--- src/rtl/ctrl_pipe_pkg.sv ---
// ctrl_pipe_pkg: control-word types shared by decode, ctrl_pipe and the E/M/W datapath.
// Each stage struct nests the struct of the following stage, so a stage register
// carries its own controls plus everything still needed downstream.
package ctrl_pipe_pkg;

  localparam int unsigned ALU_CTRL_WIDTH = 3;

  // Writeback-stage controls
  typedef struct packed {
    logic resultSelector;
    logic writeEnableScalar;
    logic writeEnableVector;
  } ctrl_w_t;

  // Memory-stage controls plus the writeback controls riding along
  typedef struct packed {
    logic    writeToMemoryEnable;
    logic    outFlag;
    ctrl_w_t w;
  } ctrl_m_t;

  // Execute-stage controls plus everything for M and W
  typedef struct packed {
    logic                      isScalarInstruction;
    logic                      isVectorScalarOperation;
    logic                      useInmediate;
    logic [ALU_CTRL_WIDTH-1:0] aluControl;
    ctrl_m_t                   m;
  } ctrl_e_t;

  // NOP words: identical to the decode of opcode 4'b0000 (all fields zero)
  localparam ctrl_w_t CTRL_W_NOP = '0;
  localparam ctrl_m_t CTRL_M_NOP = '0;
  localparam ctrl_e_t CTRL_E_NOP = '0;

endpackage

--- src/rtl/ctrl_stage_reg.sv ---
// ctrl_stage_reg: one pipeline stage register (valid, destReg, control struct).
// Ports:
//   clk, reset        rising-edge clock, synchronous active-high reset
//   hold              keep current contents (wins over clear)
//   clear             load the NOP word instead of the incoming values
//   loadValid/loadDest/loadCtrl  values captured on a normal advance
//   valid/dest/ctrl   registered stage contents
// Priority per edge: reset > hold > clear > load.
module ctrl_stage_reg #(
  parameter type         T              = logic,
  parameter T            NOP            = '0,
  parameter int unsigned REG_ADDR_WIDTH = 4
) (
  input  logic                      clk,
  input  logic                      reset,
  input  logic                      hold,
  input  logic                      clear,
  input  logic                      loadValid,
  input  logic [REG_ADDR_WIDTH-1:0] loadDest,
  input  T                          loadCtrl,
  output logic                      valid,
  output logic [REG_ADDR_WIDTH-1:0] dest,
  output T                          ctrl
);

  // Stage register with hold and clear-to-NOP
  always_ff @(posedge clk) begin
    if (reset) begin
      valid <= 1'b0;
      dest  <= '0;
      ctrl  <= NOP;
    end else if (hold) begin
      valid <= valid;
      dest  <= dest;
      ctrl  <= ctrl;
    end else if (clear) begin
      valid <= 1'b0;
      dest  <= '0;
      ctrl  <= NOP;
    end else begin
      valid <= loadValid;
      dest  <= loadDest;
      ctrl  <= loadCtrl;
    end
  end

endmodule

--- src/rtl/ctrl_pipe.sv ---
// ctrl_pipe: carries decoded control from decode through the E, M and W stage registers.
// Optional feature macro: CTRL_PIPE_PERF_EN adds saturating retiredCount/bubbleCount.
// Ports:
//   clk, reset                  clock, synchronous active-high reset
//   validD, *ED, *MD, *WBD      decode-stage valid, control fields, destRegD
//   stallAll                    freeze all stage registers
//   bubbleE                     load NOP into Execute while M/W keep draining
//   validE/M/W, destRegE/M/W    stage occupancy and destination index (unqualified)
//   *E, *M, *W controls         per-stage control outputs; side effects gated by valid
//   retiredCount, bubbleCount   performance counters (CTRL_PIPE_PERF_EN only)
module ctrl_pipe
  import ctrl_pipe_pkg::*;
#(
  parameter int unsigned REG_ADDR_WIDTH = 4
`ifdef CTRL_PIPE_PERF_EN
  , parameter int unsigned CNT_WIDTH = 32
`endif
) (
  input  logic                      clk,
  input  logic                      reset,
  input  logic                      validD,
  input  logic                      isScalarInstructionED,
  input  logic                      isVectorScalarOperationED,
  input  logic                      useInmediateED,
  input  logic [ALU_CTRL_WIDTH-1:0] aluControlED,
  input  logic                      writeToMemoryEnableMD,
  input  logic                      outFlagMD,
  input  logic                      resultSelectorWBD,
  input  logic                      writeEnableScalarWBD,
  input  logic                      writeEnableVectorWBD,
  input  logic [REG_ADDR_WIDTH-1:0] destRegD,
  input  logic                      stallAll,
  input  logic                      bubbleE,
  output logic                      validE,
  output logic                      validM,
  output logic                      validW,
  output logic                      isScalarInstructionE,
  output logic                      isVectorScalarOperationE,
  output logic                      useInmediateE,
  output logic [ALU_CTRL_WIDTH-1:0] aluControlE,
  output logic                      writeToMemoryEnableM,
  output logic                      outFlagM,
  output logic                      resultSelectorW,
  output logic                      writeEnableScalarW,
  output logic                      writeEnableVectorW,
  output logic [REG_ADDR_WIDTH-1:0] destRegE,
  output logic [REG_ADDR_WIDTH-1:0] destRegM,
  output logic [REG_ADDR_WIDTH-1:0] destRegW
`ifdef CTRL_PIPE_PERF_EN
  , output logic [CNT_WIDTH-1:0]    retiredCount
  , output logic [CNT_WIDTH-1:0]    bubbleCount
`endif
);

  ctrl_e_t ctrlD;
  ctrl_e_t ctrlE;
  ctrl_m_t ctrlM;
  ctrl_w_t ctrlW;
  logic    clearE;

  // Pack decode inputs into the Execute control word
  always_comb begin
    ctrlD                           = CTRL_E_NOP;
    ctrlD.isScalarInstruction       = isScalarInstructionED;
    ctrlD.isVectorScalarOperation   = isVectorScalarOperationED;
    ctrlD.useInmediate              = useInmediateED;
    ctrlD.aluControl                = aluControlED;
    ctrlD.m.writeToMemoryEnable     = writeToMemoryEnableMD;
    ctrlD.m.outFlag                 = outFlagMD;
    ctrlD.m.w.resultSelector        = resultSelectorWBD;
    ctrlD.m.w.writeEnableScalar     = writeEnableScalarWBD;
    ctrlD.m.w.writeEnableVector     = writeEnableVectorWBD;
  end

  // A bubble or an empty decode slot both put a NOP into Execute
  assign clearE = bubbleE | ~validD;

  ctrl_stage_reg #(
    .T              (ctrl_e_t),
    .NOP            (CTRL_E_NOP),
    .REG_ADDR_WIDTH (REG_ADDR_WIDTH)
  ) stageE (
    .clk       (clk),
    .reset     (reset),
    .hold      (stallAll),
    .clear     (clearE),
    .loadValid (validD),
    .loadDest  (destRegD),
    .loadCtrl  (ctrlD),
    .valid     (validE),
    .dest      (destRegE),
    .ctrl      (ctrlE)
  );

  ctrl_stage_reg #(
    .T              (ctrl_m_t),
    .NOP            (CTRL_M_NOP),
    .REG_ADDR_WIDTH (REG_ADDR_WIDTH)
  ) stageM (
    .clk       (clk),
    .reset     (reset),
    .hold      (stallAll),
    .clear     (1'b0),
    .loadValid (validE),
    .loadDest  (destRegE),
    .loadCtrl  (ctrlE.m),
    .valid     (validM),
    .dest      (destRegM),
    .ctrl      (ctrlM)
  );

  ctrl_stage_reg #(
    .T              (ctrl_w_t),
    .NOP            (CTRL_W_NOP),
    .REG_ADDR_WIDTH (REG_ADDR_WIDTH)
  ) stageW (
    .clk       (clk),
    .reset     (reset),
    .hold      (stallAll),
    .clear     (1'b0),
    .loadValid (validM),
    .loadDest  (destRegM),
    .loadCtrl  (ctrlM.w),
    .valid     (validW),
    .dest      (destRegW),
    .ctrl      (ctrlW)
  );

  // Non-side-effect fields straight from the registers
  assign isScalarInstructionE     = ctrlE.isScalarInstruction;
  assign isVectorScalarOperationE = ctrlE.isVectorScalarOperation;
  assign useInmediateE            = ctrlE.useInmediate;
  assign aluControlE              = ctrlE.aluControl;
  assign resultSelectorW          = ctrlW.resultSelector;

  // Side effects qualified by stage valid so an empty stage never writes
  assign writeToMemoryEnableM = ctrlM.writeToMemoryEnable & validM;
  assign outFlagM             = ctrlM.outFlag & validM;
  assign writeEnableScalarW   = ctrlW.writeEnableScalar & validW;
  assign writeEnableVectorW   = ctrlW.writeEnableVector & validW;

`ifdef CTRL_PIPE_PERF_EN
  // Saturating retire/bubble counters; frozen while the pipe is stalled
  always_ff @(posedge clk) begin
    if (reset) begin
      retiredCount <= '0;
      bubbleCount  <= '0;
    end else if (!stallAll) begin
      if (validW && (retiredCount != '1)) begin
        retiredCount <= retiredCount + CNT_WIDTH'(1);
      end
      if (bubbleE && (bubbleCount != '1)) begin
        bubbleCount <= bubbleCount + CNT_WIDTH'(1);
      end
    end
  end
`endif

endmodule

--- config.mk ---
export PLATFORM = asap7
export DESIGN_NAME = ctrl_pipe
export DESIGN_NICKNAME = d
export VERILOG_FILES = /design/src/rtl/ctrl_pipe_pkg.sv /design/src/rtl/ctrl_stage_reg.sv /design/src/rtl/ctrl_pipe.sv
export SDC_FILE = /design/constraint.sdc
export NUM_CORES = 1
export LEC_CHECK = 0
export BUFFER_PORTS_ARGS = -buffer_cell BUFx2_ASAP7_75t_R
export CORE_ASPECT_RATIO = 0.5
export CORE_MARGIN = 2
export CORE_UTILIZATION = 54
export CORNER = BC
export DETAILED_ROUTE_END_ITERATION = 7
export GPL_TIMING_DRIVEN = 1
export PLACE_DENSITY = 0.81
export SYNTH_ARGS = -nofsm -noshare
export SYNTH_HDL_FRONTEND = slang
export SYNTH_HIERARCHICAL = 1
export SYNTH_MINIMUM_KEEP_SIZE = 0
export SYNTH_SLANG_ARGS = --single-unit
--- constraint.sdc ---
# times in ps, capacitances in fF
create_clock -name clk -period 120 [get_ports clk]
set_input_delay 12 -clock clk [delete_from_list [all_inputs] [get_ports clk]]
set_output_delay 12 -clock clk [all_outputs]
set_load 2 [all_outputs]
==> reports/results.tsv, run 1 <==
metric	value	unit
status	finished with violations	
failing checks	setup timing	
I/O Buffers	45	
Worst Slack Setup Final	-23.7	ps
worst-skew pair later-pin latency	38	ps
htree depth	2	
# IOs	46	
RSZ-0062 raised after global routing	true	
Routed Antenna Nets	0	
Synth area leaders	DFFHQNx1 39%, INVx1 12%, OR4x1 10%	
dominant cell type by area after synthesis	DFFHQNx1	
Area Overhead vs Synth	27.6	%
most frequent cells in the layout	67 x INVx1, 52 x BUFx2, 34 x DFFHQNx1	
WL/cell	1.40	um
Worst EP arrival	132	ps
first-pass GRT wire length	798	um
max cap viols	0	
Max Slew Vio Count	0	
Setup-failing EPs final	5	
All-Layer GR Usage	0.0486	
XOR/XNOR Fraction of Synth Area	0	
combined area of the multi-input logic cells	11.1	um^2
crit path from	stageM/valid$_SDFFE_PP0N_	
CP cell instances	INVx1 -> BUFx3 -> AND2x4 -> BUFx6f	
Final Instance Count excl. Fillers	340	
final design utilization	0.739	
Tmin final	144	ps
power per cell area	24300	nW/um^2
core area	44.4	um^2
CP max stage cell	DFFHQNx1	
vias in the first global route	1825	
Final Wtd Congestion	0.522	
relative slew slack	0.837	
worst-case clock buffer depth	2	
Avg Inst Size Synth	0.113	um^2
post-route cell area	32.8	um^2
TritonRoute pass-1 iters	3	
pre-CTS setup slack	-5.10	ps
yosys warns	35	
Antenna Diode Count	0	
WS Path Type	reg -> out	
Total Wirelength	475	um
Lkg Pwr	0.0220	uW
CP max FO	3	
Mapped Area	25.7	um^2
# placed instances	309	
die width	13.8	um
register clock-pin slew on the reported worst setup and hold paths	23	ps
Max Clk Rate	6.96	GHz
Tot Pwr	796	uW
fill count	215	
Die Y	8.88	um
compound-gate portion of the synthesized area	0	
hold_sp	destRegD[2]	
Critical R2R Launch	stageM/valid$_SDFFE_PP0N_	
post-synthesis simple-gate area fraction	0.431	
CP Capture Type	output port	
vias per cell	5.63	
TritonCTS Buffers	5	
synth unique cells	17	
CTS Root Cell	BUFx2	
largest family of logic cells by synthesized area	simple AND/OR/NAND/NOR gates	
Iter 0 DRT Violations	33	
Seq/Total Area, Yosys	0.386	
CP max stage delay	42	ps
final clock skew	2.80	ps
CTS tree	built	
starting density of the core	0.579	
hold crit path type	in -> reg	
placed cell areas	29.8	um^2
Die ar.	122	um^2
most common cell after layout, fill and taps aside	INVx1	
Critical Path RT	108	ps
Synth Instances	227	
largest net degree at the start of global routing	33	
CP delay by family, top	flip-flops	
final hold violations	0	
Register Area	9.91	um^2
number of synthesized register bits	34	
grt total ovfl	0	
share of layout cells above drive strength 1	0.386	
total vias in the final route	1915	
Remaining DRCs	0	
dpl hpwl	351	um
worst slew pin tran	52.2	ps
Synth top area share	0.386	
Setup crit start kind	register	
Buf/Inv on CP	3	
row count	17	
layout net count	325	
worst vdd ir	7.39	mV
fraction of the mapped netlist area in adder cells	0	
period utilization	1.20	
Clock Sinks	34	
synthesized netlist by cell type:
| cell type | number |
|---|---|
| NAND2x1 | 26 |
| INVx3 | 1 |
| BUFx4f | 1 |
| OR4x1 | 26 |
| TIELOx1 | 1 |
| BUFx6f | 5 |
| INVx2 | 1 |
| AND2x4 | 4 |
| DFFHQNx1 | 34 |
| INVx1 | 69 |
| BUFx2 | 3 |
| OR4x2 | 8 |
| OR3x4 | 8 |
| BUFx3 | 4 |
| OR3x1 | 26 |
| INVx5 | 1 |
| NAND2x2 | 9 |
what timing repair did:
action                                  in CTS  in global routing
hold endpoints to repair                    18                  0
setup buffers                                5                  4
endpoints found under the setup margin       7                 17
hold buffers                                17                  0
resized for setup                           15                 10
cloned                                       0                  0
pin swaps                                    4                  3
cell type report:
type / instances / share of cell area
Clock buffer: 8 / 0.0218
Tap cell: 34 / 0.0302
Sequential cell: 34 / 0.302
Multi-Input combinational cell: 107 / 0.338
Tie cell: 9 / 0.0120
Inverter: 72 / 0.100
Timing Repair Buffer: 76 / 0.196
flip-flops by register name, indices dropped and copies added, names as in the netlist:
name,flops
stageE/valid,1
stageM/valid,1
stageW/valid,1
stageM/dest,4
stageM/ctrl,5
stageE/dest,4
stageW/dest,4
stageW/ctrl,3
stageE/ctrl,11
stage by stage:
step | setup TNS (ps) | hold WS (ps)
after CTS | -99.2 | 4.00
after detailed placement | -45.5 | 35.1
after floorplan | 0 | 17.2
final | -82.2 | 4.38
after global placement | -29.0 | 34.9
after global routing | -117 | 4.10
kinds of logic after synthesis:
family                 Yosys count
and+or+nand+nor                107
DFF                             34
other                            1
buffers and inverters           85
per-layer routing:
metal	share of wire	global-route usage	up-vias	wire, um
M3	0.47	0.0994	90	221
M7	0	0	-	0
M6	0	0	0	0
M1	-	-	843	-
M4	0.093	0.0225	28	44
M2	0.38	0.0925	954	182
M5	0.057	0.0226	0	27
worst min-delay path, cell delays in order:
cell,delay (ps)
BUFx2,10
BUFx2,12
INVx1,4
OR4x1,11
NAND2x1,6
worst paths after layout:
check,to,slack (ps),cells past startpoint
max,outFlagM,-24,4
min,stageE/dest[2]$_SDFFE_PP0N_,4,5
max reg2reg,stageW/valid$_SDFFE_PP0N_,2,5
min reg2reg,stageE/ctrl[9]$_SDFFE_PP0N_,44,2
report_power, final:
group,internal [uW],switching [uW],total (uW)
registers,432,3.34,436
clock network,116,144,259
logic,44.6,56.9,101
total,593,204,796
Note: power is estimated with default switching activity, not from simulation.
==> run 2: changes to the inputs <==
--- a/config.mk
+++ b/config.mk
@@ -6,8 +6,9 @@
 export NUM_CORES = 1
 export LEC_CHECK = 0
 export BUFFER_PORTS_ARGS = -buffer_cell BUFx2_ASAP7_75t_R
+export CAP_MARGIN = 5
 export CORE_ASPECT_RATIO = 0.5
-export CORE_MARGIN = 2
+export CORE_MARGIN = 0.5
 export CORE_UTILIZATION = 54
 export CORNER = BC
 export DETAILED_ROUTE_END_ITERATION = 7
==> run 2 against run 1 <==
Critical endpoint unchanged. Cell count stayed put. Hold slack improved by 1.1 ps. Routed wire length decreased by 13%. Global-route usage increased by 3.9 points. Non-clock buffer count did not move. Critical path depth unchanged. Total power rose by 3.2%. Fmax grew 0.53%. Core utilization fell by 0.099 points. Sequential power about the same. First-iteration DRC count rose by 36%. The flow still finishes with violations (setup timing).
==> reports/results.tsv, run 2 (same netlist as run 1, synthesis figures left out) <==
metric	value	unit
RSZ-0062 raised after global routing	true	
# placed instances	309	
final clock skew	2.55	ps
# IOs	46	
CP max stage delay	42	ps
status	finished with violations	
core area	44.4	um^2
most frequent cells in the layout	67 x INVx1, 53 x BUFx2, 34 x DFFHQNx1	
share of layout cells above drive strength 1	0.386	
TritonCTS Buffers	5	
Final Wtd Congestion	0.491	
WS Path Type	reg -> out	
die width	10.8	um
largest net degree at the start of global routing	33	
Critical Path RT	108	ps
layout net count	325	
CTS tree	built	
worst-skew pair later-pin latency	38	ps
Min Hold Slack	5.46	ps
row count	17	
total vias in the final route	1881	
CTS Root Cell	BUFx2	
All-Layer GR Usage	0.0874	
Max Slew Vio Count	0	
dpl hpwl	278	um
Worst EP arrival	131	ps
TritonRoute pass-1 iters	2	
worst vdd ir	7.95	mV
Tot Pwr	822	uW
fill count	230	
Max Clk Rate	7.00	GHz
CP max stage cell	DFFHQNx1	
Routed Antenna Nets	0	
Total Wirelength	414	um
CP Capture Type	output port	
worst slew pin tran	50.4	ps
crit path from	stageM/valid$_SDFFE_PP0N_	
Remaining DRCs	0	
vias per cell	5.53	
vias in the first global route	1812	
Area Overhead vs Synth	27.5	%
CP max FO	3	
grt total ovfl	0	
Buf/Inv on CP	3	
Iter 0 DRT Violations	45	
Critical R2R Launch	stageM/dest[2]$_SDFFE_PP0N_	
Setup-failing EPs final	6	
max cap viols	0	
max reg flops	11	
Die Y	5.88	um
register clock-pin slew on the reported worst setup and hold paths	22	ps
Top reg by flops	stageE/ctrl	
period utilization	1.19	
worst-case clock buffer depth	2	
hold_sp	destRegD[2]	
Tmin final	143	ps
WL/cell	1.22	um
CP cell instances	INVx1 -> BUFx3 -> AND2x4 -> BUFx6f	
most common cell after layout, fill and taps aside	INVx1	
Final Instance Count excl. Fillers	340	
Die ar.	63.2	um^2
Clock Sinks	34	
power per cell area	25100	nW/um^2
CP delay by family, top	flip-flops	
relative slew slack	0.843	
htree depth	2	
starting density of the core	0.579	
Setup crit start kind	register	
I/O Buffers	45	
hold crit path type	in -> reg	
final hold violations	0	
Lkg Pwr	0.0220	uW
failing checks	setup timing	
Largest regs	stageE/ctrl (11), stageM/ctrl (5)	
Worst Slack Setup Final	-22.9	ps
first-pass GRT wire length	712	um
Antenna Diode Count	0	
-- run 2: path summary, 6_finish.rpt --
path                                      end  slack [ps]  depth (start not counted)
setup reg to reg  stageW/dest[2]$_SDFFE_PP0N_         0.9                          5
hold / removal    stageE/dest[2]$_SDFFE_PP0N_           5                          5
setup / recovery                     outFlagM         -23                          4
hold reg to reg     stageM/valid$_SDFFE_PP0N_          43                          2
-- run 2: final cells by class --
type | instances | area [um^2] | share of cell area
clock buffers | 8 | 0.787 | 0.0240
repair buffers | 76 | 6.31 | 0.193
tie cells | 9 | 0.394 | 0.0120
well taps | 34 | 0.991 | 0.0303
flip-flops and latches | 34 | 9.91 | 0.303
inverters | 72 | 3.28 | 0.100
multi-input cells | 107 | 11.1 | 0.338
-- run 2: report_power, final --
part | internal [uW] | leakage, uW | switching (uW)
registers | 432 | 0.00560 | 3.43
logic | 43.0 | 0.0158 | 56.7
clock network | 143 | 0.000576 | 144
-- run 2: stage by stage --
step | TNS (ps) | instance area [um^2] | setup WS, ps | util
after detailed placement | 0 | 29.7 | 8.86 | 0.670
after global placement | 0 | 29.7 | 10.6 | 0.670
after CTS | -105 | 32.4 | -23.7 | 0.729
after floorplan | 0 | 26.1 | 0.0717 | -
after global routing | -139 | 32.8 | -28.5 | 0.738
final | -82.6 | 32.8 | -22.9 | 0.738
-- run 2: per-layer routing --
metal / vias to the layer above / GRT usage / wire length [um]
M1: 843 / - / -
M2: 919 / 0.196 / 176
M6: 0 / 0 / 0
M4: 31 / 0.0323 / 26
M7: - / 0 / 0
M3: 88 / 0.163 / 193
M5: 0 / 0.0407 / 17
-- run 2: what timing repair did --
item / 4_1_cts / 5_1_grt
cloned: 0 / 0
endpoints found under the setup margin: 6 / 17
endpoints found under the hold margin: 17 / 0
pin swaps: 4 / 4
setup buffers: 3 / 6
hold buffers: 17 / 0
resized for setup: 15 / 10
-- run 2: worst reg2reg max path: stages (launching register included) --
cell,delay (ps)
DFFHQNx1,41
INVx1,12
BUFx3,14
INVx1,5
OR4x2,32
NAND2x2,10
==> run 3: changes to the inputs <==
--- a/config.mk
+++ b/config.mk
@@ -9,11 +9,12 @@
 export CAP_MARGIN = 5
 export CORE_ASPECT_RATIO = 0.5
 export CORE_MARGIN = 0.5
-export CORE_UTILIZATION = 54
+export CORE_UTILIZATION = 25
 export CORNER = BC
 export DETAILED_ROUTE_END_ITERATION = 7
 export GPL_TIMING_DRIVEN = 1
-export PLACE_DENSITY = 0.81
+export HOLD_SLACK_MARGIN = 5.0
+export PLACE_DENSITY = 0.45
 export SYNTH_ARGS = -nofsm -noshare
 export SYNTH_HDL_FRONTEND = slang
 export SYNTH_HIERARCHICAL = 1
==> run 3 against run 2 <==
The run still ends with setup timing unresolved. Clock skew decreased by 1.0 ps. Combinational power increased by 11%. Routed wire length increased by 6.8%. Count of clock-buffer cells in the layout decreased by 2. Sequential power about the same. Hold slack improved by 2.1 ps. Flip-flop and latch count unchanged. Non-clock buffer count increased by 13.
==> reports/results.tsv, run 3 (same netlist as run 1, synthesis figures left out) <==
metric	value	unit
status	finished with violations	
failing checks	setup timing	
DR WL M4	22	um
register clock-pin slew on the reported worst setup and hold paths	16	ps
CTS Root Cell	BUFx4	
Setup crit start kind	register	
core area	100	um^2
Die Y	8.17	um
Critical Path RT	108	ps
Final Instance Count excl. Fillers	369	
most frequent cells in the layout	67 x INVx1, 61 x BUFx2, 34 x DFFHQNx1	
worst-skew pair later-pin latency	40	ps
row count	26	
Setup-failing EPs final	6	
CP max stage delay	41	ps
worst-case clock buffer depth	2	
Worst Slack Setup Final	-13.2	ps
CP max FO	4	
RR Endpoint	stageW/dest[3]$_SDFFE_PP0N_	
top sig layer	M5	
Largest regs	stageE/ctrl (11), stageM/ctrl (5)	
# IOs	46	
Clock Sinks	34	
Area Overhead vs Synth	33.0	%
hold crit path type	in -> reg	
post-route cell area	34.2	um^2
Tmin final	133	ps
Hold Crit Endpoint	stageW/dest[1]$_SDFFE_PP0N_	
layout net count	338	
period utilization	1.11	
flop-to-flop setup slack	4	ps
worst slew pin tran	53.8	ps
Top reg by flops	stageE/ctrl	
hold path depth	3	
Routed Antenna Nets	0	
Critical R2R Launch	stageM/dest[3]$_SDFFE_PP0N_	
TritonCTS Buffers	5	
Die ar.	125	um^2
final clock skew	1.53	ps
largest net degree at the start of global routing	25	
power per cell area	23500	nW/um^2
die width	15.3	um
CP Capture Type	output port	
total vias in the final route	1881	
relative slew slack	0.832	
vias in the first global route	1899	
Worst EP arrival	121	ps
wire length on M2	208	um
htree depth	2	
max cap viols	0	
CP cell instances	INVx2 -> AND2x4 -> BUFx6f	
Remaining DRCs	0	
most common cell after layout, fill and taps aside	INVx1	
Total Wirelength	442	um
max reg flops	11	
All-Layer GR Usage	0.0468	
Antenna Diode Count	0	
WL/cell	1.20	um
Clock Power Share	0.317	
Iter 0 DRT Violations	14	
I/O Buffers	45	
part of the power in combinational logic	0.138	
starting density of the core	0.257	
Final Wtd Congestion	0.528	
TritonRoute pass-1 iters	3	
grt total ovfl	0	
first-pass GRT wire length	764	um
share of layout cells above drive strength 1	0.407	
vias per cell	5.10	
Seq pwr share	0.545	
final hold violations	0	
WS Path Type	reg -> out	
placed cell areas	30.4	um^2
Lkg Pwr	0.0225	uW
worst vdd ir	5.31	mV
Max Clk Rate	7.51	GHz
setup TNS	-53.3	ps
M3 wire length	194	um
RSZ-0062 raised after global routing	true	
CP max stage cell	DFFHQNx1	
hold_sp	stallAll	
Net Sw Power	197	uW
# placed instances	327	
FF-to-FF path depth	5	
Max Slew Vio Count	0	
CTS tree	built	
switch share	0.245	
dpl hpwl	325	um
internal power	607	uW
-- run 3: cell count changes in the layout (fill, tap and decap cells not counted) --
cell | before | now
BUFx12 | 1 | 0
BUFx3 | 23 | 20
BUFx2 | 53 | 61
BUFx4 | 0 | 5
BUFx6f | 6 | 8
-- run 3: timing repair --
| item | CTS | global route |
|---|---|---|
| setup endpoints to repair | 7 | 16 |
| pin swaps | 4 | 2 |
| gates resized for setup | 16 | 9 |
| hold buffers | 31 | 0 |
| setup buffers | 1 | 5 |
| endpoints found under the hold margin | 16 | 0 |
| cloned | 0 | 0 |
-- run 3: how the worst max path moves through the flow --
stage | start | end | slack [ps] | depth (start not counted)
6_report | stageM/valid$_SDFFE_PP0N_ | writeToMemoryEnableM | -13 | 3
5_1_grt | stageM/valid$_SDFFE_PP0N_ | writeToMemoryEnableM | -17 | 3
4_1_cts | stageM/valid$_SDFFE_PP0N_ | writeToMemoryEnableM | -15 | 3
3_5_place_dp | stallAll | stageM/ctrl[1]$_SDFFE_PP0N_ | -7 | 4
3_3_place_gp | stallAll | stageM/dest[3]$_SDFFE_PP0N_ | -4 | 4
2_1_floorplan | stageM/valid$_SDFFE_PP0N_ | stageW/valid$_SDFFE_PP0N_ | 0.07 | 4
-- run 3: routing by layer --
layer / global-route usage / up-vias
M7: 0 / -
M1: - / 867
M2: 0.109 / 917
M3: 0.0859 / 64
M6: 0 / 0
M5: 0.0173 / 0
M4: 0.0167 / 33
-- run 3: power groups by stage --
stage | registers [uW] | logic (uW) | clock network (uW)
after global routing | 438 | 117 | 274
after global placement | 453 | 87.9 | 0
final | 438 | 111 | 255
after floorplan | 453 | 65.2 | 0
after CTS | 438 | 110 | 263
after detailed placement | 453 | 88.1 | 0
-- run 3: area by class of cell --
| cell class | instances | area (um^2) |
|---|---|---|
| Clock buffer | 6 | 0.627 |
| Fill cell | 519 | 65.9 |
| Inverter | 72 | 3.28 |
| Multi-Input combinational cell | 107 | 11.1 |
| Sequential cell | 34 | 9.91 |
| Tap cell | 52 | 1.52 |
| Tie cell | 9 | 0.394 |
| Timing Repair Buffer | 89 | 7.36 |
-- run 3: per-stage QoR --
step | utilization | setup slack, ps | power [uW] | hold WS [ps]
6_report | 0.341 | -13.2 | 804 | 7.53
5_1_grt | 0.341 | -17.4 | 830 | 7.01
4_1_cts | 0.336 | -15.2 | 811 | 6.81
3_5_place_dp | 0.303 | -7.38 | 541 | 35.7
3_3_place_gp | 0.303 | -4.41 | 541 | 35.8
2_1_floorplan | - | 0.0717 | 518 | 17.2
-- run 3: worst max-delay path, delay by kind of cell (launching register included) --
family | cells | cell delay, ps
simple gates | 1 | 16
buf+inv | 2 | 24
flops | 1 | 41
